This run uses the ASAP7 PDK with modified .lib files. The gates' delay, capacitance and power values were changed, so the results differ from those of the original ASAP7. The other PDK files (.lef, .gds, wire RC) are unchanged.

$ cat src/rtl/pcmux.sv
// PC mux select encoding shared between hazard_unit, EX and the fetch stage.
package pcmux;

    // pc_plus4: sequential fetch; alu_out: redirect to the EX branch target
    typedef enum logic {
        pc_plus4 = 1'b0,
        alu_out  = 1'b1
    } pcmux_sel_t;

endpackage

$ cat src/rtl/rv32i_types.sv
// Common RV32I core types and constants used by the fetch stage.
package rv32i_types;

    localparam logic [31:0] RESET_PC_DEFAULT = 32'h0000_0060;

    // FETCH: request outstanding; HOLD: response parked behind a stalled IF/ID;
    // DISCARD: wrong-path request still in flight, its response will be dropped
    typedef enum logic [1:0] {
        FETCH   = 2'd0,
        HOLD    = 2'd1,
        DISCARD = 2'd2
    } fetch_state_t;

    // Sequential PC; wraps modulo 2^32, no alignment check
    function automatic logic [31:0] pc_inc(input logic [31:0] pc);
        return pc + 32'd4;
    endfunction

endpackage

$ cat src/rtl/pc_register.sv
// 32-bit register with load enable and asynchronous active-high reset.
// Used for the fetch PC and for the pending redirect target.
module pc_register #(
    parameter logic [31:0] RESET_VAL = 32'h0000_0000
) (
    input  logic        clk,
    input  logic        rst,
    input  logic        load_i,
    input  logic [31:0] d_i,
    output logic [31:0] q_o
);

    // Hold the value unless a load is requested
    always_ff @(posedge clk or posedge rst) begin
        if (rst) begin
            q_o <= RESET_VAL;
        end else if (load_i) begin
            q_o <= d_i;
        end
    end

endmodule

$ cat src/rtl/fetch_unit.sv
// Instruction-fetch stage: PC register, imem request/response handshake and the
// IF/ID register. A redirect squashes the wrong-path fetch, including a request
// that is already in flight (DISCARD waits for its response and drops it).
// Optional build macro FETCH_PERF_CNT_EN adds perf_fetched / perf_squashed.
module fetch_unit
    import rv32i_types::*;
    import pcmux::*;
#(
    parameter logic [31:0] RESET_PC = RESET_PC_DEFAULT
) (
    input  logic        clk,
    input  logic        rst,
    input  pcmux_sel_t  pcmux_sel,
    input  logic [31:0] br_target,
    input  logic        stall,
    output logic [31:0] imem_address,
    output logic        imem_read,
    input  logic [31:0] imem_rdata,
    input  logic        imem_resp,
    output logic        if_valid,
    output logic [31:0] if_pc,
    output logic [31:0] if_instr
`ifdef FETCH_PERF_CNT_EN
    ,
    output logic [31:0] perf_fetched,
    output logic [31:0] perf_squashed
`endif
);

    fetch_state_t state_q, state_d;

    logic [31:0] pc_q, pc_d;
    logic        pc_load;
    logic [31:0] tgt_q;
    logic        tgt_load;
    logic [31:0] buf_q;
    logic        buf_load;

    logic        ifid_load;
    logic [31:0] ifid_instr_d;
    logic        drop_resp;

    logic redirect;
    logic consume;
    logic slot_free;

    assign redirect  = (pcmux_sel == alu_out);
    assign consume   = if_valid && !stall;
    assign slot_free = !if_valid || !stall;

    pc_register #(
        .RESET_VAL (RESET_PC)
    ) u_pc_reg (
        .clk    (clk),
        .rst    (rst),
        .load_i (pc_load),
        .d_i    (pc_d),
        .q_o    (pc_q)
    );

    // Latest redirect target seen while a wrong-path request is in flight
    pc_register #(
        .RESET_VAL (32'h0000_0000)
    ) u_tgt_reg (
        .clk    (clk),
        .rst    (rst),
        .load_i (tgt_load),
        .d_i    (br_target),
        .q_o    (tgt_q)
    );

    // The address is the PC in every state; in DISCARD the PC still holds the
    // old address so the in-flight request stays stable until its response.
    assign imem_address = pc_q;
    assign imem_read    = !rst && (state_q != HOLD);

    // Next-state, PC/target loads and IF/ID load decision
    always_comb begin
        state_d      = state_q;
        pc_load      = 1'b0;
        pc_d         = pc_inc(pc_q);
        tgt_load     = 1'b0;
        buf_load     = 1'b0;
        ifid_load    = 1'b0;
        ifid_instr_d = imem_rdata;
        drop_resp    = 1'b0;

        unique case (state_q)
            FETCH: begin
                if (imem_resp) begin
                    if (redirect) begin
                        pc_load   = 1'b1;
                        pc_d      = br_target;
                        drop_resp = 1'b1;
                    end else if (slot_free) begin
                        ifid_load = 1'b1;
                        pc_load   = 1'b1;
                    end else begin
                        buf_load = 1'b1;
                        state_d  = HOLD;
                    end
                end else if (redirect) begin
                    tgt_load = 1'b1;
                    state_d  = DISCARD;
                end
            end

            HOLD: begin
                if (redirect) begin
                    pc_load   = 1'b1;
                    pc_d      = br_target;
                    drop_resp = 1'b1;
                    state_d   = FETCH;
                end else if (!stall) begin
                    ifid_load    = 1'b1;
                    ifid_instr_d = buf_q;
                    pc_load      = 1'b1;
                    state_d      = FETCH;
                end
            end

            DISCARD: begin
                if (redirect) begin
                    tgt_load = 1'b1;
                end
                if (imem_resp) begin
                    drop_resp = 1'b1;
                    pc_load   = 1'b1;
                    pc_d      = redirect ? br_target : tgt_q;
                    state_d   = FETCH;
                end
            end

            default: begin
                state_d = FETCH;
            end
        endcase
    end

    // FSM state, response buffer and IF/ID register; redirect beats stall
    always_ff @(posedge clk or posedge rst) begin
        if (rst) begin
            state_q  <= FETCH;
            buf_q    <= 32'h0000_0000;
            if_valid <= 1'b0;
            if_pc    <= 32'h0000_0000;
            if_instr <= 32'h0000_0000;
        end else begin
            state_q <= state_d;
            if (buf_load) begin
                buf_q <= imem_rdata;
            end
            if (redirect) begin
                if_valid <= 1'b0;
            end else if (ifid_load) begin
                if_valid <= 1'b1;
                if_pc    <= pc_q;
                if_instr <= ifid_instr_d;
            end else if (consume) begin
                if_valid <= 1'b0;
            end
        end
    end

`ifdef FETCH_PERF_CNT_EN
    logic [1:0] squash_inc;

    // A redirect can drop a response and invalidate IF/ID in the same cycle
    assign squash_inc = {1'b0, drop_resp} + {1'b0, (redirect && if_valid)};

    // Free-running event counters, wrapping on overflow
    always_ff @(posedge clk or posedge rst) begin
        if (rst) begin
            perf_fetched  <= 32'h0000_0000;
            perf_squashed <= 32'h0000_0000;
        end else begin
            if (ifid_load && !redirect) begin
                perf_fetched <= perf_fetched + 32'd1;
            end
            perf_squashed <= perf_squashed + {30'b0, squash_inc};
        end
    end
`endif

endmodule

$ cat config.mk
export PLATFORM = asap7
export DESIGN_NAME = fetch_unit
export DESIGN_NICKNAME = d
export VERILOG_FILES = /design/src/rtl/pcmux.sv /design/src/rtl/rv32i_types.sv /design/src/rtl/pc_register.sv /design/src/rtl/fetch_unit.sv
export SDC_FILE = /design/constraint.sdc
export NUM_CORES = 1
export LEC_CHECK = 0
export ABC_AREA = 1
export BC_NLDM_LIB_FILES = /design/modified/asap7sc7p5t_AO_RVT_FF_nldm_211120.lib /design/modified/asap7sc7p5t_INVBUF_RVT_FF_nldm_220122.lib /design/modified/asap7sc7p5t_OA_RVT_FF_nldm_211120.lib /design/modified/asap7sc7p5t_SIMPLE_RVT_FF_nldm_211120.lib /design/modified/asap7sc7p5t_SEQ_RVT_FF_nldm_220123.lib
export BUFFER_PORTS_ARGS = -buffer_cell BUFx2_ASAP7_75t_R
export CAP_MARGIN = 20
export CORE_UTILIZATION = 63
export CORNER = BC
export CTS_CLUSTER_SIZE = 12
export DETAILED_ROUTE_END_ITERATION = 10
export PLACE_DENSITY = 0.88
export REMOVE_ABC_BUFFERS = 1
export SKIP_CTS_REPAIR_TIMING = 1
export SYNTH_ARGS = -nofsm -noshare
export SYNTH_HDL_FRONTEND = slang
export SYNTH_SLANG_ARGS = --single-unit
$ cat constraint.sdc
# times in ps, capacitances in fF
create_clock -name clk -period 520 [get_ports clk]
set_clock_uncertainty 20 [all_clocks]
set_input_delay 52 -clock clk [delete_from_list [all_inputs] [get_ports clk]]
set_output_delay 52 -clock clk [all_outputs]
set_load 0.5 [all_outputs]
$ cat asap7_excerpts/config.mk
# Some lines of asap7/config.mk
# A value set with ?= is a default, which the design's own settings replace.
export DONT_USE_CELLS          = *x1p*_ASAP7* *xp*_ASAP7*
export DONT_USE_CELLS          += SDF* ICG*
export MIN_ROUTING_LAYER       ?= M2
export MIN_CLK_ROUTING_LAYER   ?= M4
export MAX_ROUTING_LAYER       ?= M7
$ cat asap7_excerpts/tech.lef
# Some lines of asap7/lef/asap7_tech_1x_201209.lef
LAYER M2
  TYPE ROUTING ;
  DIRECTION HORIZONTAL ;
  WIDTH 0.018 ;
  PITCH 0.045 0.036 ;
END M2
LAYER M3
  TYPE ROUTING ;
  DIRECTION VERTICAL ;
  PITCH 0.036 ;
  WIDTH 0.018 ;
END M3
LAYER M4
  TYPE ROUTING ;
  DIRECTION HORIZONTAL ;
  PITCH 0.048 ;
  WIDTH 0.024 ;
END M4
LAYER M5
  TYPE ROUTING ;
  DIRECTION VERTICAL ;
  PITCH 0.048 ;
  WIDTH 0.024 ;
END M5
LAYER M6
  TYPE ROUTING ;
  DIRECTION HORIZONTAL ;
  PITCH 0.064 ;
  WIDTH 0.032 ;
END M6
LAYER M7
  TYPE ROUTING ;
  DIRECTION VERTICAL ;
  PITCH 0.064 ;
  WIDTH 0.032 ;
  TYPE ROUTING ;
  DIRECTION VERTICAL ;
END M7
# Some lines of asap7/lef/asap7sc7p5t_28_R_1x_220121a.lef
SITE asap7sc7p5t
  CLASS CORE ;
  SIZE 0.054 BY 0.270 ;
END asap7sc7p5t
$ cat asap7_excerpts/setRC.tcl
# Some lines of asap7/setRC.tcl
# Resistance in kohm and capacitance in fF, per um of wire. Final timing uses extracted values instead.
set_layer_rc -layer M2 -resistance 4.62311E-02 -capacitance 1.84542E-01
set_layer_rc -layer M3 -resistance 3.63251E-02 -capacitance 1.53955E-01
set_layer_rc -layer M4 -resistance 2.03083E-02 -capacitance 1.89434E-01
set_layer_rc -layer M5 -resistance 1.93005E-02 -capacitance 1.71593E-01
set_layer_rc -layer M6 -resistance 1.18619E-02 -capacitance 1.76146E-01
set_layer_rc -layer M7 -resistance 1.25311E-02 -capacitance 1.47030E-01
set_wire_rc -signal -resistance 3.23151E-02 -capacitance 1.73323E-01
set_wire_rc -clock -resistance 5.13971E-02 -capacitance 1.44549E-01
$ cat asap7_excerpts/modified/cells.lib
/* modified .lib: these are not the original PDK's values */
/* Excerpt of the modified library that the flow read. Cells: for some kinds of gate, the type with
   the most total area after synthesis of the first run. Some cells of the worst setup path after
   synthesis of the first run are included. Some of that path's arcs have their delay table, with
   only the index points near the path's slews and loads. Further tables are examples, with their
   first few index points only. Units and nominal conditions, the same in each file, are given once.
   Everything else is left out. */
/* /design/modified/asap7sc7p5t_AO_RVT_FF_nldm_211120.lib (modified) */
library (asap7sc7p5t_AO_RVT_FF_nldm_211120) {
  delay_model : table_lookup;
  capacitive_load_unit (1,ff);
  leakage_power_unit : "1pW";
  time_unit : "1ps";
  voltage_unit : "1V";
  input_threshold_pct_fall : 50;
  input_threshold_pct_rise : 50;
  nom_voltage : 0.77;
  output_threshold_pct_fall : 50;
  output_threshold_pct_rise : 50;
  slew_lower_threshold_pct_fall : 10;
  slew_lower_threshold_pct_rise : 10;
  slew_upper_threshold_pct_fall : 90;
  slew_upper_threshold_pct_rise : 90;
  lu_table_template (delay_template_7x7_x1) {
    variable_1 : input_net_transition;
    variable_2 : total_output_net_capacitance;
  }
  cell (AO21x1_ASAP7_75t_R) {
    area : 0.08748;
    leakage_power () {
      value : 48.3889;
    }
    pin (Y) {
      direction : output;
      function : "(A1 * A2) + (B)";
      timing () {
        related_pin : "A1";
        timing_sense : positive_unate;
        timing_type : combinational;
        cell_rise (delay_template_7x7_x1) {
          index_1 ("5, 10, 20");
          index_2 ("0.72, 1.44");
          values ( \
            "11.5672, 13.7011", \
            "12.3908, 14.5282", \
            "13.7545, 15.9309" \
          );
        }
      }
    }
    pin (A1) {
      direction : input;
      capacitance : 0.843211;
      rise_capacitance : 0.843211;
      fall_capacitance : 0.831772;
    }
    pin (A2) {
      direction : input;
      capacitance : 0.862475;
      rise_capacitance : 0.862475;
      fall_capacitance : 0.862241;
    }
    pin (B) {
      direction : input;
      capacitance : 0.86287;
      rise_capacitance : 0.852472;
      fall_capacitance : 0.86287;
    }
  }
}
/* /design/modified/asap7sc7p5t_INVBUF_RVT_FF_nldm_220122.lib (modified) */
library (asap7sc7p5t_INVBUF_RVT_FF_nldm_211120) {
  lu_table_template (delay_template_7x7_x1) {
    variable_1 : input_net_transition;
    variable_2 : total_output_net_capacitance;
  }
  cell (BUFx2_ASAP7_75t_R) {
    area : 0.0729;
    leakage_power () {
      value : 64.3642;
    }
    pin (Y) {
      direction : output;
      function : "A";
      timing () {
        related_pin : "A";
        timing_sense : positive_unate;
        timing_type : combinational;
        cell_rise (delay_template_7x7_x1) {
          index_1 ("5, 10, 20");
          index_2 ("1.44, 2.88");
          values ( \
            "10.3947, 12.2681", \
            "11.6438, 13.5123", \
            "13.8572, 15.7142" \
          );
        }
      }
    }
    pin (A) {
      direction : input;
      capacitance : 0.628976;
      rise_capacitance : 0.628976;
      fall_capacitance : 0.62861;
    }
  }
  cell (INVx1_ASAP7_75t_R) {
    area : 0.04374;
    leakage_power () {
      value : 19.2436;
    }
    pin (Y) {
      direction : output;
      function : "!A";
      timing () {
        related_pin : "A";
        timing_sense : negative_unate;
        timing_type : combinational;
        cell_fall (delay_template_7x7_x1) {
          index_1 ("5, 10, 20, 40, 80");
          index_2 ("0.72, 1.44, 2.88, 5.76, 11.52, 23.04, 46.08");
          values ( \
            "2.48759, 3.38076, 5.15656, 8.69158, 15.7437, 29.823, 58.0127", \
            "3.13253, 4.20646, 6.02594, 9.52654, 16.5655, 30.6427, 58.8125", \
            "3.94394, 5.38491, 7.61022, 11.2621, 18.2508, 32.349, 60.5165", \
            "4.95604, 6.89885, 9.90798, 14.4424, 21.6807, 35.7601, 63.8788", \
            "6.15123, 8.75825, 12.7311, 18.8823, 28.1086, 42.4619, 70.8435" \
          );
        }
      }
    }
    pin (A) {
      direction : input;
      capacitance : 0.868319;
      rise_capacitance : 0.868271;
      fall_capacitance : 0.868319;
    }
  }
}
/* /design/modified/asap7sc7p5t_OA_RVT_FF_nldm_211120.lib (modified) */
library (asap7sc7p5t_OA_RVT_FF_nldm_211120) {
  lu_table_template (delay_template_7x7_x1) {
    variable_1 : input_net_transition;
    variable_2 : total_output_net_capacitance;
  }
  power_lut_template (power_template_7x7_x1) {
    variable_1 : input_transition_time;
    variable_2 : total_output_net_capacitance;
  }
  cell (OA21x2_ASAP7_75t_R) {
    area : 0.10206;
    leakage_power () {
      value : 88.7947;
    }
    pin (Y) {
      direction : output;
      function : "(A1 * B) + (A2 * B)";
      timing () {
        related_pin : "A1";
        timing_sense : positive_unate;
        timing_type : combinational;
        cell_rise (delay_template_7x7_x1) {
          index_1 ("5, 10");
          index_2 ("1.44, 2.88");
          values ( \
            "12.7819, 14.85", \
            "13.9762, 16.0448" \
          );
        }
      }
      internal_power () {
        related_pin : "B";
        when : "(!A1 * A2)";
        rise_power (power_template_7x7_x1) {
          index_1 ("5, 10");
          index_2 ("1.44, 2.88, 5.76");
          values ( \
            "0.232155, 0.242899, 0.254871", \
            "0.225847, 0.235877, 0.248486" \
          );
        }
      }
    }
    pin (A1) {
      direction : input;
      capacitance : 0.680193;
      rise_capacitance : 0.671132;
      fall_capacitance : 0.680193;
    }
    pin (A2) {
      direction : input;
      capacitance : 0.713339;
      rise_capacitance : 0.713339;
      fall_capacitance : 0.713263;
    }
    pin (B) {
      direction : input;
      capacitance : 0.699953;
      rise_capacitance : 0.699953;
      fall_capacitance : 0.692177;
    }
  }
}
/* /design/modified/asap7sc7p5t_SIMPLE_RVT_FF_nldm_211120.lib (modified) */
library (asap7sc7p5t_SIMPLE_RVT_FF_nldm_250407) {
  lu_table_template (delay_template_7x7) {
    variable_1 : input_net_transition;
    variable_2 : total_output_net_capacitance;
  }
  power_lut_template (power_template_7x7) {
    variable_1 : input_transition_time;
    variable_2 : total_output_net_capacitance;
  }
  cell (AND3x1_ASAP7_75t_R) {
    area : 0.08748;
    cell_leakage_power : 55.4548;
    leakage_power () {
      value : 55.4548;
    }
    pin (Y) {
      direction : output;
      function : "(A * B * C)";
      timing () {
        related_pin : "A";
        timing_sense : positive_unate;
        timing_type : combinational;
        cell_rise (delay_template_7x7) {
          index_1 ("5, 10, 20");
          index_2 ("0.72, 1.44, 2.88");
          values ( \
            "14.431, 16.7764, 20.7813", \
            "15.5814, 17.9138, 21.9125", \
            "17.8619, 20.2065, 24.2178" \
          );
        }
      }
    }
    pin (A) {
      direction : input;
      capacitance : 0.960383;
      rise_capacitance : 0.95906;
      fall_capacitance : 0.960383;
    }
    pin (B) {
      direction : input;
      capacitance : 0.900297;
      rise_capacitance : 0.900297;
      fall_capacitance : 0.883876;
    }
    pin (C) {
      direction : input;
      capacitance : 0.948763;
      rise_capacitance : 0.948763;
      fall_capacitance : 0.931213;
    }
  }
  cell (NAND2x1_ASAP7_75t_R) {
    area : 0.08748;
    cell_leakage_power : 68.6414;
    leakage_power () {
      value : 68.6414;
    }
    pin (Y) {
      direction : output;
      function : "(!A) + (!B)";
      timing () {
        related_pin : "A";
        timing_sense : negative_unate;
        timing_type : combinational;
        cell_rise (delay_template_7x7) {
          index_1 ("160, 320");
          index_2 ("0.72, 1.44");
          values ( \
            "19.4745, 22.7453", \
            "28.7493, 32.9455" \
          );
        }
      }
      internal_power () {
        related_pin : "B";
        rise_power (power_template_7x7) {
          index_1 ("5, 10, 20");
          index_2 ("0.72, 1.44");
          values ( \
            "0.191654, 0.20954", \
            "0.1748, 0.190318", \
            "0.168841, 0.178125" \
          );
        }
      }
    }
    pin (A) {
      direction : input;
      capacitance : 1.41346;
      rise_capacitance : 1.41346;
      fall_capacitance : 1.36936;
    }
    pin (B) {
      direction : input;
      capacitance : 1.41552;
      rise_capacitance : 1.41341;
      fall_capacitance : 1.41552;
    }
  }
  cell (NOR2x1_ASAP7_75t_R) {
    area : 0.08748;
    cell_leakage_power : 30.7348;
    leakage_power () {
      value : 30.7348;
    }
    pin (Y) {
      direction : output;
      function : "(!A * !B)";
      timing () {
        related_pin : "A";
        timing_sense : negative_unate;
        timing_type : combinational;
        cell_rise (delay_template_7x7) {
          index_1 ("5, 10");
          index_2 ("0.72, 1.44");
          values ( \
            "5.90341, 7.54702", \
            "6.96379, 8.65986" \
          );
        }
      }
    }
    pin (A) {
      direction : input;
      capacitance : 1.41627;
      rise_capacitance : 1.36858;
      fall_capacitance : 1.41627;
    }
    pin (B) {
      direction : input;
      capacitance : 1.43545;
      rise_capacitance : 1.43545;
      fall_capacitance : 1.4329;
    }
  }
  cell (OR2x2_ASAP7_75t_R) {
    area : 0.08748;
    cell_leakage_power : 60.8754;
    leakage_power () {
      value : 60.8754;
    }
    pin (Y) {
      direction : output;
      function : "(A) + (B)";
      timing () {
        related_pin : "A";
        timing_sense : positive_unate;
        timing_type : combinational;
        cell_rise (delay_template_7x7) {
          index_1 ("5, 10");
          index_2 ("1.44, 2.88, 5.76");
          values ( \
            "9.2844, 10.8154, 13.5142", \
            "10.2989, 11.8258, 14.5297" \
          );
        }
      }
    }
    pin (A) {
      direction : input;
      capacitance : 0.815249;
      rise_capacitance : 0.797346;
      fall_capacitance : 0.815249;
    }
    pin (B) {
      direction : input;
      capacitance : 0.8123;
      rise_capacitance : 0.8123;
      fall_capacitance : 0.811489;
    }
  }
  cell (TIEHIx1_ASAP7_75t_R) {
    area : 0.04374;
    cell_leakage_power : 0.812955;
    leakage_power () {
      value : 0.812955;
    }
    pin (H) {
      direction : output;
      function : "1";
    }
  }
  cell (XOR2x2_ASAP7_75t_R) {
    area : 0.16038;
    cell_leakage_power : 83.5916;
    leakage_power () {
      value : 83.5916;
    }
    pin (Y) {
      direction : output;
      function : "(A * !B) + (!A * B)";
      timing () {
        related_pin : "A";
        timing_sense : non_unate;
        timing_type : combinational;
        cell_rise (delay_template_7x7) {
          index_1 ("5, 10");
          index_2 ("1.44, 2.88");
          values ( \
            "22.0626, 24.5318", \
            "23.4641, 25.9372" \
          );
        }
      }
    }
    pin (A) {
      direction : input;
      capacitance : 1.08545;
      rise_capacitance : 1.0014;
      fall_capacitance : 1.08545;
    }
    pin (B) {
      direction : input;
      capacitance : 1.1791;
      rise_capacitance : 1.1791;
      fall_capacitance : 1.17197;
    }
  }
}
/* /design/modified/asap7sc7p5t_SEQ_RVT_FF_nldm_220123.lib (modified) */
library (asap7sc7p5t_SEQ_RVT_FF_nldm_220123) {
  lu_table_template (delay_template_7x7) {
    variable_1 : input_net_transition;
    variable_2 : total_output_net_capacitance;
  }
  power_lut_template (passive_power_template_7x1) {
    variable_1 : input_transition_time;
  }
  cell (DFFASRHQNx1_ASAP7_75t_R) {
    area : 0.37908;
    leakage_power () {
      value : 80.0818;
    }
    pin (QN) {
      direction : output;
      function : "IQN";
      timing () {
        related_pin : "CLK";
        timing_sense : non_unate;
        timing_type : rising_edge;
        cell_rise (delay_template_7x7) {
          index_1 ("5, 10, 20");
          index_2 ("0.72, 1.44");
          values ( \
            "33.2495, 36.4282", \
            "34.6131, 37.8009", \
            "37.0501, 40.2383" \
          );
        }
      }
    }
    pin (CLK) {
      direction : input;
      capacitance : 0.699381;
      rise_capacitance : 0.699381;
      fall_capacitance : 0.699112;
      internal_power () {
        when : "(!D * !RESETN * !SETN * !QN)";
        rise_power (passive_power_template_7x1) {
          index_1 ("5, 10, 20");
          values ( \
            "0.21408, 0.210982, 0.207982" \
          );
        }
      }
    }
    pin (D) {
      direction : input;
      capacitance : 0.866566;
      rise_capacitance : 0.866566;
      fall_capacitance : 0.86251;
    }
    pin (RESETN) {
      direction : input;
      capacitance : 1.11604;
      rise_capacitance : 1.11604;
      fall_capacitance : 1.11242;
    }
    pin (SETN) {
      direction : input;
      capacitance : 1.6186;
      rise_capacitance : 1.61533;
      fall_capacitance : 1.6186;
    }
    ff (IQN,IQNN) {
      clear : "!SETN";
      clocked_on : "CLK";
      next_state : "!D";
      preset : "!RESETN";
    }
  }
}
The following results are with the modified .lib, not the original.
# Cells and area after synthesis of the first run, for the excerpt's cell types
# synth_cells_by_type
lib_cell	n	area_um2
DFFASRHQNx1	163	61.790
NAND2x1	249	21.783
OA21x2	129	13.166
INVx1	193	8.442
NOR2x1	75	6.561
AO21x1	42	3.674
BUFx2	31	2.260
OR2x2	18	1.575
XOR2x2	3	0.481
AND3x1	1	0.087
TIEHIx1	1	0.044
other types (17)	147	18.735
total	1052	138.597

# Cell delays on the worst setup path before layout of the first run
# OpenSTA, ideal clock, no wires.
# synth_path_start
kind	in2out
port_arrival_ps	52.0
# synth_arcs
lib_cell	arc	edge_in_out	input_transition_ps	fanout	output_load_fF	arc_delay_ps	out_arrival_ps
INVx1	A to Y	rise to fall	0.0	164	183.71	225.7	277.7
NAND2x1	A to Y	fall to rise	474.6	1	0.87	38.8	316.5
INVx1	A to Y	rise to fall	38.1	1	0.50	4.3	320.8
# synth_path_end
arrival_time_ps	320.8
required_ps	448.0
slack_ps	127.2

The following results are with the modified .lib, not the original.
==> results.tsv, run 1 <==
metric	value	unit
vias	10170	
clk_pin_slew	11	ps
ios	167	
crit_path_max_incr_delay	83	ps
total_leakage_power	58.82	nW
cts_root_buf	BUFx4	
std_cell_rows	54	
syn_inst	1052	
ys_seq_area_share	44.58	%
clock_sinks	163	
worst_hold_slack	1.075	ps
dr.pass1.iters	4	
grt_max_degree	69	
critPathRequiredTime	539	ps
finalSetupViolations	0	
report.final.hold_viol_count	0	
ys_warn_count	1	
worstPathArrival	341	ps
track_usage	11.40	%
tightest_slew	260.0	ps
synth-async-reset-ratio	100.0	%
numPlacedInstances	1434	
cp_cell_sequence	NAND2x2 -> OR2x2 -> AO221x2 -> BUFx3 -> OA21x2	
m2Wirelength	981	µm
mostFrequentLayoutCells	BUFx2 (277), NAND2x1 (249), INVx1 (192), DFFASRHQNx1 (163), TIEHIx1 (163)	
numCtsBuffers	17	
grt_pass1_wl	4282	µm
outcome	finished clean	
drcViolationCount	0	
final_common_cell	BUFx2	
hpwl	1943	µm
start_util	64.25	%
synth_ff_type	DFFASRHQNx1	
vdd_drop_max	5202	µV
synthesis.area	138.6	µm²
grt_setup_unrepaired	no	
p_per_area	13270	mW/mm²
finalMaxSlewViolations	0	
hp-class	input port to register	
cts_tree	done	
max_slew_margin	18.76	%
final_cell_count_no_fill	1577	
crit_type	register to register	
fin_nets	1525	
gp_congestion	0.5905	
period_needed	321.9	ps
dieArea	283.3	µm²
routedWlPerCell	1.782	µm
cap_violations	0	
m4_wirelength	365	µm
syn2layout_area_growth	22.43	%
grt_pass1_vias	8821	
drive_gt1_share	32.74	%
syn_area_per_cell	0.1317	µm²
wirelength	2810	µm
htreeDepth	4	
setup_tns	0	ps
first_iter_violations	269	
ys_types	28	
min_period_over_period	61.90	%
dpl_cell_area	155.8	µm²
diodes	0	
dr_wl_m3	1379	µm
critPathLaunchType	register	
core_area	215.7	µm²
num-fill-cells	1013	
via_per_inst	6.447	
synth_seq_cells	163	
clock_latency	54	ps
io_buffers	166	
cts_buffer_depth	2	
end_kind	register	
path_max_fanout	40	
overflow	0	
top_layer	M5	
slowest_stage	AO221x2	
fmax	3107	MHz
fp.dieH	16.83	µm
final_area	169.7	µm²
ant_nets	0	
die_w	16.83	µm
## metrics by stage
step	total power, mW	worst slack (ps)	utilization (%)
final	2.251	198.1	78.66
after global routing	2.326	188.2	78.66
after CTS	2.231	201.4	74.91
after detailed placement	1.786	204.7	72.21
after global placement	1.768	206.0	72.06
after floorplan	1.564	-86.85	-
## report_power, final
part / leakage [nW] / internal [mW] / switching, mW / total [mW]
Sequential: 8.43 / 0.500 / 0.270 / 0.771
Clock: 3.60 / 0.199 / 0.241 / 0.440
Combinational: 46.8 / 0.463 / 0.578 / 1.04
## worst paths after layout
path                                         from           endpoint  slack [ps]  cells past startpoint
max in group asynchronous                     rst    u_pc_reg.q_o[5]         339                      5
min in group asynchronous                     rst          buf_q[14]           5                      4
worst max register to register         state_q[1]       if_instr[27]         198                      5
worst min-delay path                 br_target[3]   u_tgt_reg.q_o[3]           1                      3
worst min register to register  u_tgt_reg.q_o[30]  u_tgt_reg.q_o[30]          21                      2
worst max-delay path                   state_q[1]       if_instr[27]         198                      5
## per-layer routing
layer / GRT usage, % / vias up
M1: - / 3889
M2: 28.29 / 5417
M3: 22.02 / 760
M4: 3.061 / 101
M5: 2.855 / 0
M6: 0 / 0
M7: 0 / -
## layout make-up
type / count / area (µm²) / share of cell area, %
Clock buffer: 24 / 4.622 / 2.724
Clock inverter: 8 / 1.196 / 0.7046
Inverter: 197 / 8.690 / 5.121
Multi-Input combinational cell: 629 / 61.80 / 36.42
Sequential cell: 163 / 61.79 / 36.42
Tap cell: 108 / 3.149 / 1.856
Tie cell: 163 / 7.130 / 4.202
Timing Repair Buffer: 285 / 21.30 / 12.55
## kinds of logic after synthesis
kind of cell	Yosys count	share of synthesized area [%]
buffers and inverters	259	10.81
flip-flops	163	44.58
AND/OR/NAND/NOR	383	25.36
other	1	0.03156
AO/OA/AOI/OAI	243	18.86
XOR/XNOR	3	0.3471
## Yosys cell counts, types with 6 or more instances
master	number	area, µm²
NAND2x1	249	21.78
AO22x1	7	0.9185
BUFx2	31	2.260
OAI21x1	35	4.082
BUFx3	19	1.662
AO21x1	42	3.674
OAI22x1	25	3.645
INVx1	193	8.442
OR4x1	15	1.531
OA21x2	129	13.17
DFFASRHQNx1	163	61.79
NOR2x1	75	6.561
BUFx12f	6	1.575
OR2x2	18	1.575
NAND3x1	14	2.245
## worst max-delay path, delay by kind of cell (launching register included)
family | cells | cell delay (ps)
flops | 1 | 67
simple gates | 2 | 46
compound gates | 2 | 106
buf+inv | 1 | 50
## state kept, by name, indices dropped and copies added, names as in the netlist
name,flops
buf_q,32
state_q,2
if_pc,32
if_valid,1
u_tgt_reg.q_o,32
if_instr,32
u_pc_reg.q_o,32
Note: power is estimated with default switching activity, not from simulation.
==> run 2, diff against run 1 <==
Settings changed: ABC_AREA 1 to 0, CORE_UTILIZATION 63 to 57, PLACE_DENSITY 0.88 to 0.82.
Clock period 520 ps to 312 ps, I/O delays scaled along.
The following results are with the modified .lib, not the original.
==> run 2 against run 1 <==
The run now ends with negative hold slack unresolved. First-iteration DRC count increased by 11%. Largest cell class is now sequential cells. Combinational power down 25%. Via count decreased by 0.33%. Cell area fell by 2.2%. Power grew 1.6%.
==> results.tsv, run 2 <==
metric	value	unit
drcViolationCount	0	
syn2layout_area_growth	36.75	%
p_per_area	13780	mW/mm²
grt_max_degree	69	
synth.area.top_cells	DFFASRHQNx1 (51%), NAND2x1 (9.7%), OA21x2 (8.0%)	
track_usage	11.02	%
num-fill-cells	898	
dieArea	275.2	µm²
core_area	207.9	µm²
cp-startpoint	state_q[0]	
reg2regPathDepth	5	
fmax	3273	MHz
max_slew_margin	18.53	%
ios	167	
mostFrequentLayoutCells	BUFx2 (421), DFFASRHQNx1 (163), TIEHIx1 (163), INVx1 (134), NAND2x1 (134)	
period_needed	305.5	ps
via_per_inst	6.640	
ys_warn_count	1	
first_iter_violations	298	
final_area	165.9	µm²
fp.dieH	16.59	µm
fin_nets	1476	
drive_gt1_share	46.41	%
std_cell_rows	53	
dpl_cell_area	142.0	µm²
synth_most_common_cell	DFFASRHQNx1	
gp_congestion	0.5668	
setup_tns	0	ps
total_leakage_power	55.79	nW
r2r-end	u_pc_reg.q_o[31]	
synth_seq_cells	163	
finalSetupViolations	0	
cap_violations	0	
report.final.hold_viol_count	4	
finalMaxSlewViolations	0	
grt_pass1_vias	7987	
overflow	0	
io_buffers	166	
die_w	16.59	µm
synth-async-reset-ratio	100.0	%
hpwl	1819	µm
worstPathArrival	323	ps
routedWlPerCell	1.850	µm
reg2reg_setup_slack	7	ps
syn_area_per_cell	0.1441	µm²
synthesis.area	121.3	µm²
critPathRequiredTime	330	ps
syn_inst	842	
yosysTopAreaCell	DFFASRHQNx1	
wirelength	2823	µm
ant_nets	0	
synth_common_cells	DFFASRHQNx1 (163), INVx1 (135), NAND2x1 (134)	
cts_buffer_depth	2	
worst_hold_slack	-7.572	ps
grt_setup_unrepaired	no	
path_max_fanout	68	
dr.pass1.iters	4	
htreeDepth	4	
crit_type	register to register	
crit_path_end	u_pc_reg.q_o[31]	
ys_seq_area_share	50.94	%
hp-class	input port to register	
clk_pin_slew	13	ps
cts_tree	done	
synth_ff_type	DFFASRHQNx1	
critPathLaunchType	register	
final_common_cell	BUFx2	
reg2reg_from	state_q[0]	
yosysTopAreaCellShare	50.94	%
tightest_slew	260.7	ps
start_util	58.36	%
outcome	finished with violations	
ys_types	29	
clock_latency	54	ps
diodes	0	
hold_start	imem_resp	
cts_root_buf	BUFx4	
clock_sinks	163	
grt_pass1_wl	3996	µm
vias	10130	
numCtsBuffers	17	
violations	negative hold slack	
vdd_drop_max	4403	µV
end_kind	register	
min_period_over_period	97.91	%
## run 2: cell types whose count changed after synthesis, moves of 29 or more
cell,delta
OA21x2,-34
OAI21x1,-29
INVx1,-58
OA211x2,+43
NAND2x1,-115
NOR2x1,-55
## run 2: metal layers
metal / part of all wire (%) / vias up / wire length [µm] / GRT usage (%)
M4: 11 / 98 / 322 / 3.236
M7: 0 / - / 0 / 0
M1: - / 3767 / - / -
M5: 2.8 / 0 / 80 / 2.913
M6: 0 / 0 / 0 / 0
M2: 34 / 5474 / 949 / 26.30
M3: 52 / 794 / 1470 / 21.77
## run 2: how the worst min path moves through the flow
stage	end	slack (ps)	cells past startpoint
floorplan	u_pc_reg.q_o[4]	13	2
global placement	if_pc[21]	18	1
detailed placement	if_pc[21]	19	1
CTS	if_instr[22]	-42	2
global route	state_q[1]	-9	4
finish	state_q[1]	-8	4
## run 2: power breakdown
group	internal [mW]	switching, mW	leakage [nW]
Sequential	0.602	0.184	8.22
Clock	0.292	0.425	3.29
Combinational	0.399	0.384	44.3
Total	1.29	0.994	55.8
## run 2: logic make-up after synthesis
family,count (synthesis),synth area share [%]
compound gates,263,24.18
simple gates,217,16.05
buf+inv,198,8.798
flops,163,50.94
other cells,1,0.03606
## run 2: area by class of cell
class	instances	area (µm²)	share of cell area, %
tie	163	7.130	4.298
clock inverter	13	1.458	0.8789
tap	106	3.091	1.863
multi-input combinational	480	48.83	29.43
sequential	163	61.79	37.25
inverter	135	5.919	3.568
clock buffer	19	3.835	2.311
timing repair buffer	447	33.84	20.40
## run 2: critical path: stages, from the launching register on
cell	delay [ps]
DFFASRHQNx1	68
AND2x2	29
AOI211x1	15
BUFx6f	18
AND2x2	35
AO221x1	20
## run 2: per-stage QoR
| step | setup slack [ps] | cells | total power [mW] | hold WS (ps) | util [%] |
|---|---|---|---|---|---|
| after detailed placement | 72.91 | 1239 | 1.465 | 18.90 | 68.32 |
| after global routing | 15.62 | 1526 | 2.357 | -9.122 | 79.81 |
| final | 6.514 | 1526 | 2.287 | -7.572 | 79.81 |
| after CTS | 69.10 | 1271 | 2.183 | -42.21 | 70.86 |
| after global placement | 74.99 | 1238 | 1.456 | 18.34 | 68.16 |
| after floorplan | -227.0 | 941 | 1.278 | 13.44 | - |
==> run 3, diff against run 2 <==
Settings changed: BUFFER_PORTS_ARGS -buffer_cell BUFx2_ASAP7_75t_R to -buffer_cell BUFx4_ASAP7_75t_R, CORE_UTILIZATION 57 to 58, CTS_BUF_LIST set to BUFx4_ASAP7_75t_R, PLACE_DENSITY 0.82 to 0.83.
The following results are with the modified .lib, not the original.
==> run 3 against run 2 <==
Cell area fell by 1.2%. Combinational power rose by 5.9%. Via count fell by 3.6%. The flow now finishes without violations. Sequential power fell by 0.6%. Maximum frequency rose by 23%. Routed wire length fell by 4.2%. Critical path depth fell by 1. Critical path type unchanged. Die area fell by 1.5%. Power fell by 7.2%.
==> results.tsv, run 3 (synthesis gave the netlist of run 2 again) <==
metric	value	unit
outcome	finished clean	
gp_congestion	0.5533	
critPathLaunchType	register	
start_util	58.79	%
via_per_inst	6.677	
dr.pass1.iters	4	
mostFrequentLayoutCells	BUFx2 (200), BUFx4 (186), DFFASRHQNx1 (163), TIEHIx1 (163)	
htreeDepth	4	
syn2layout_area_growth	35.07	%
first_iter_violations	275	
fp.dieH	16.46	µm
hpwl	1765	µm
final_area	163.9	µm²
routedWlPerCell	1.848	µm
slowest_stage	DFFASRHQNx1	
vias	9769	
wirelength	2704	µm
clk_pin_slew	18	ps
pwr-share-seq	36.8	%
report.final.hold_viol_count	0	
period_needed	248.1	ps
vdd_drop_max	4997	µV
min_period_over_period	79.52	%
cap_violations	0	
overflow	0	
drcViolationCount	0	
hp-class	input port to register	
track_usage	11.32	%
grt_pass1_vias	7965	
die_w	16.46	µm
power_frac_comb	39.1	%
path_max_fanout	19	
switching_share	43.79	%
cts_buffer_depth	2	
crit_family	simple AND/OR/NAND/NOR gates	
dp_slack	72.21	ps
ant_nets	0	
tightest_slew	152.8	ps
fin_ws	63.89	ps
fmax	4031	MHz
clock_sinks	163	
fin_util	79.41	%
power.internal	1.193	mW
final_common_cell	BUFx2	
drive_gt1_share	43.92	%
worstPathArrival	262	ps
finalSetupViolations	0	
grt_pass1_wl	3955	µm
max_slew_margin	52.26	%
numPlacedInstances	1231	
path_buf_inv	1	
cts_tree	done	
crit_type	register to register	
total_leakage_power	55.75	nW
final_cell_count_no_fill	1463	
core_area	206.3	µm²
numCtsBuffers	17	
m2Wirelength	910	µm
dr_wl_m3	1356	µm
m4_wirelength	366	µm
dpl_cell_area	146.0	µm²
fin_nets	1413	
clock_latency	49	ps
grt_max_degree	63	
critPathRequiredTime	326	ps
cp_cell_sequence	NAND2x1 -> AND3x1 -> BUFx3 -> AO22x1	
top_layer	M5	
p_per_area	12950	mW/mm²
p_switching	929.4	µW
io_buffers	166	
finalMaxSlewViolations	0	
cts_root_buf	BUFx4	
dieArea	271.0	µm²
ios	167	
std_cell_rows	53	
clkPwrFrac	24.1	%
setup_tns	0	ps
grt_setup_unrepaired	no	
diodes	0	
crit_path_max_incr_delay	71	ps
end_kind	register	
[run 3: changes by cell type in the layout (fill, tap and decap cells not counted)]
cell          delta
BUFx2          -221
BUFx4          +185
BUFx10          -16
BUFx6f           -6
BUFx3            -3
INVx6            -3
BUFx16f          -2
INVx2            +2
BUFx24           +1
CKINVDCx5p33     -1
CKINVDCx6p67     +1
[run 3: area by class of cell]
type | count | area [µm²]
clock inverters | 12 | 1.254
tie cells | 163 | 7.130
clock buffers | 20 | 2.041
repair buffers | 384 | 33.80
well taps | 106 | 3.091
flip-flops and latches | 163 | 61.79
fillers | 1006 | 42.47
inverters | 135 | 5.919
multi-input cells | 480 | 48.83
[run 3: power by group through the flow]
stage / registers, mW / clock network, mW / logic [mW]
global route: 0.793 / 0.535 / 0.868
finish: 0.781 / 0.511 / 0.829
floorplan: 0.778 / 0 / 0.500
CTS: 0.780 / 0.516 / 0.739
detailed placement: 0.791 / 0 / 0.737
global placement: 0.789 / 0 / 0.730
[run 3: worst paths after layout]
kind	cells past startpoint	startpoint	slack [ps]	end
worst max-delay path	4	state_q[0]	64	u_pc_reg.q_o[9]
worst min-delay path	5	stall	2	if_valid
worst max register to register	4	state_q[0]	64	u_pc_reg.q_o[9]
worst min register to register	1	if_pc[23]	19	if_pc[23]
max in group asynchronous	5	rst	158	if_instr[8]
min in group asynchronous	4	rst	4	state_q[1]
[run 3: through the flow]
stage                     hold WS, ps  total power [mW]
after detailed placement        18.82             1.528
after global routing         -0.01151             2.196
after CTS                      -24.85             2.035
after floorplan                 13.44             1.278
final                           1.957             2.122
after global placement          18.57             1.519
[run 3: per-layer routing]
layer | vias up | track usage [%]
M1 | 3641 | -
M2 | 5266 | 28.07
M3 | 781 | 22.19
M4 | 81 | 3.281
M5 | 0 | 2.472
M6 | 0 | 0
M7 | - | 0
[run 3: worst min-delay path, delay by kind of cell]
family | cells | cell delay (ps)
compound gates | 1 | 13
buf+inv | 3 | 28
simple gates | 1 | 7
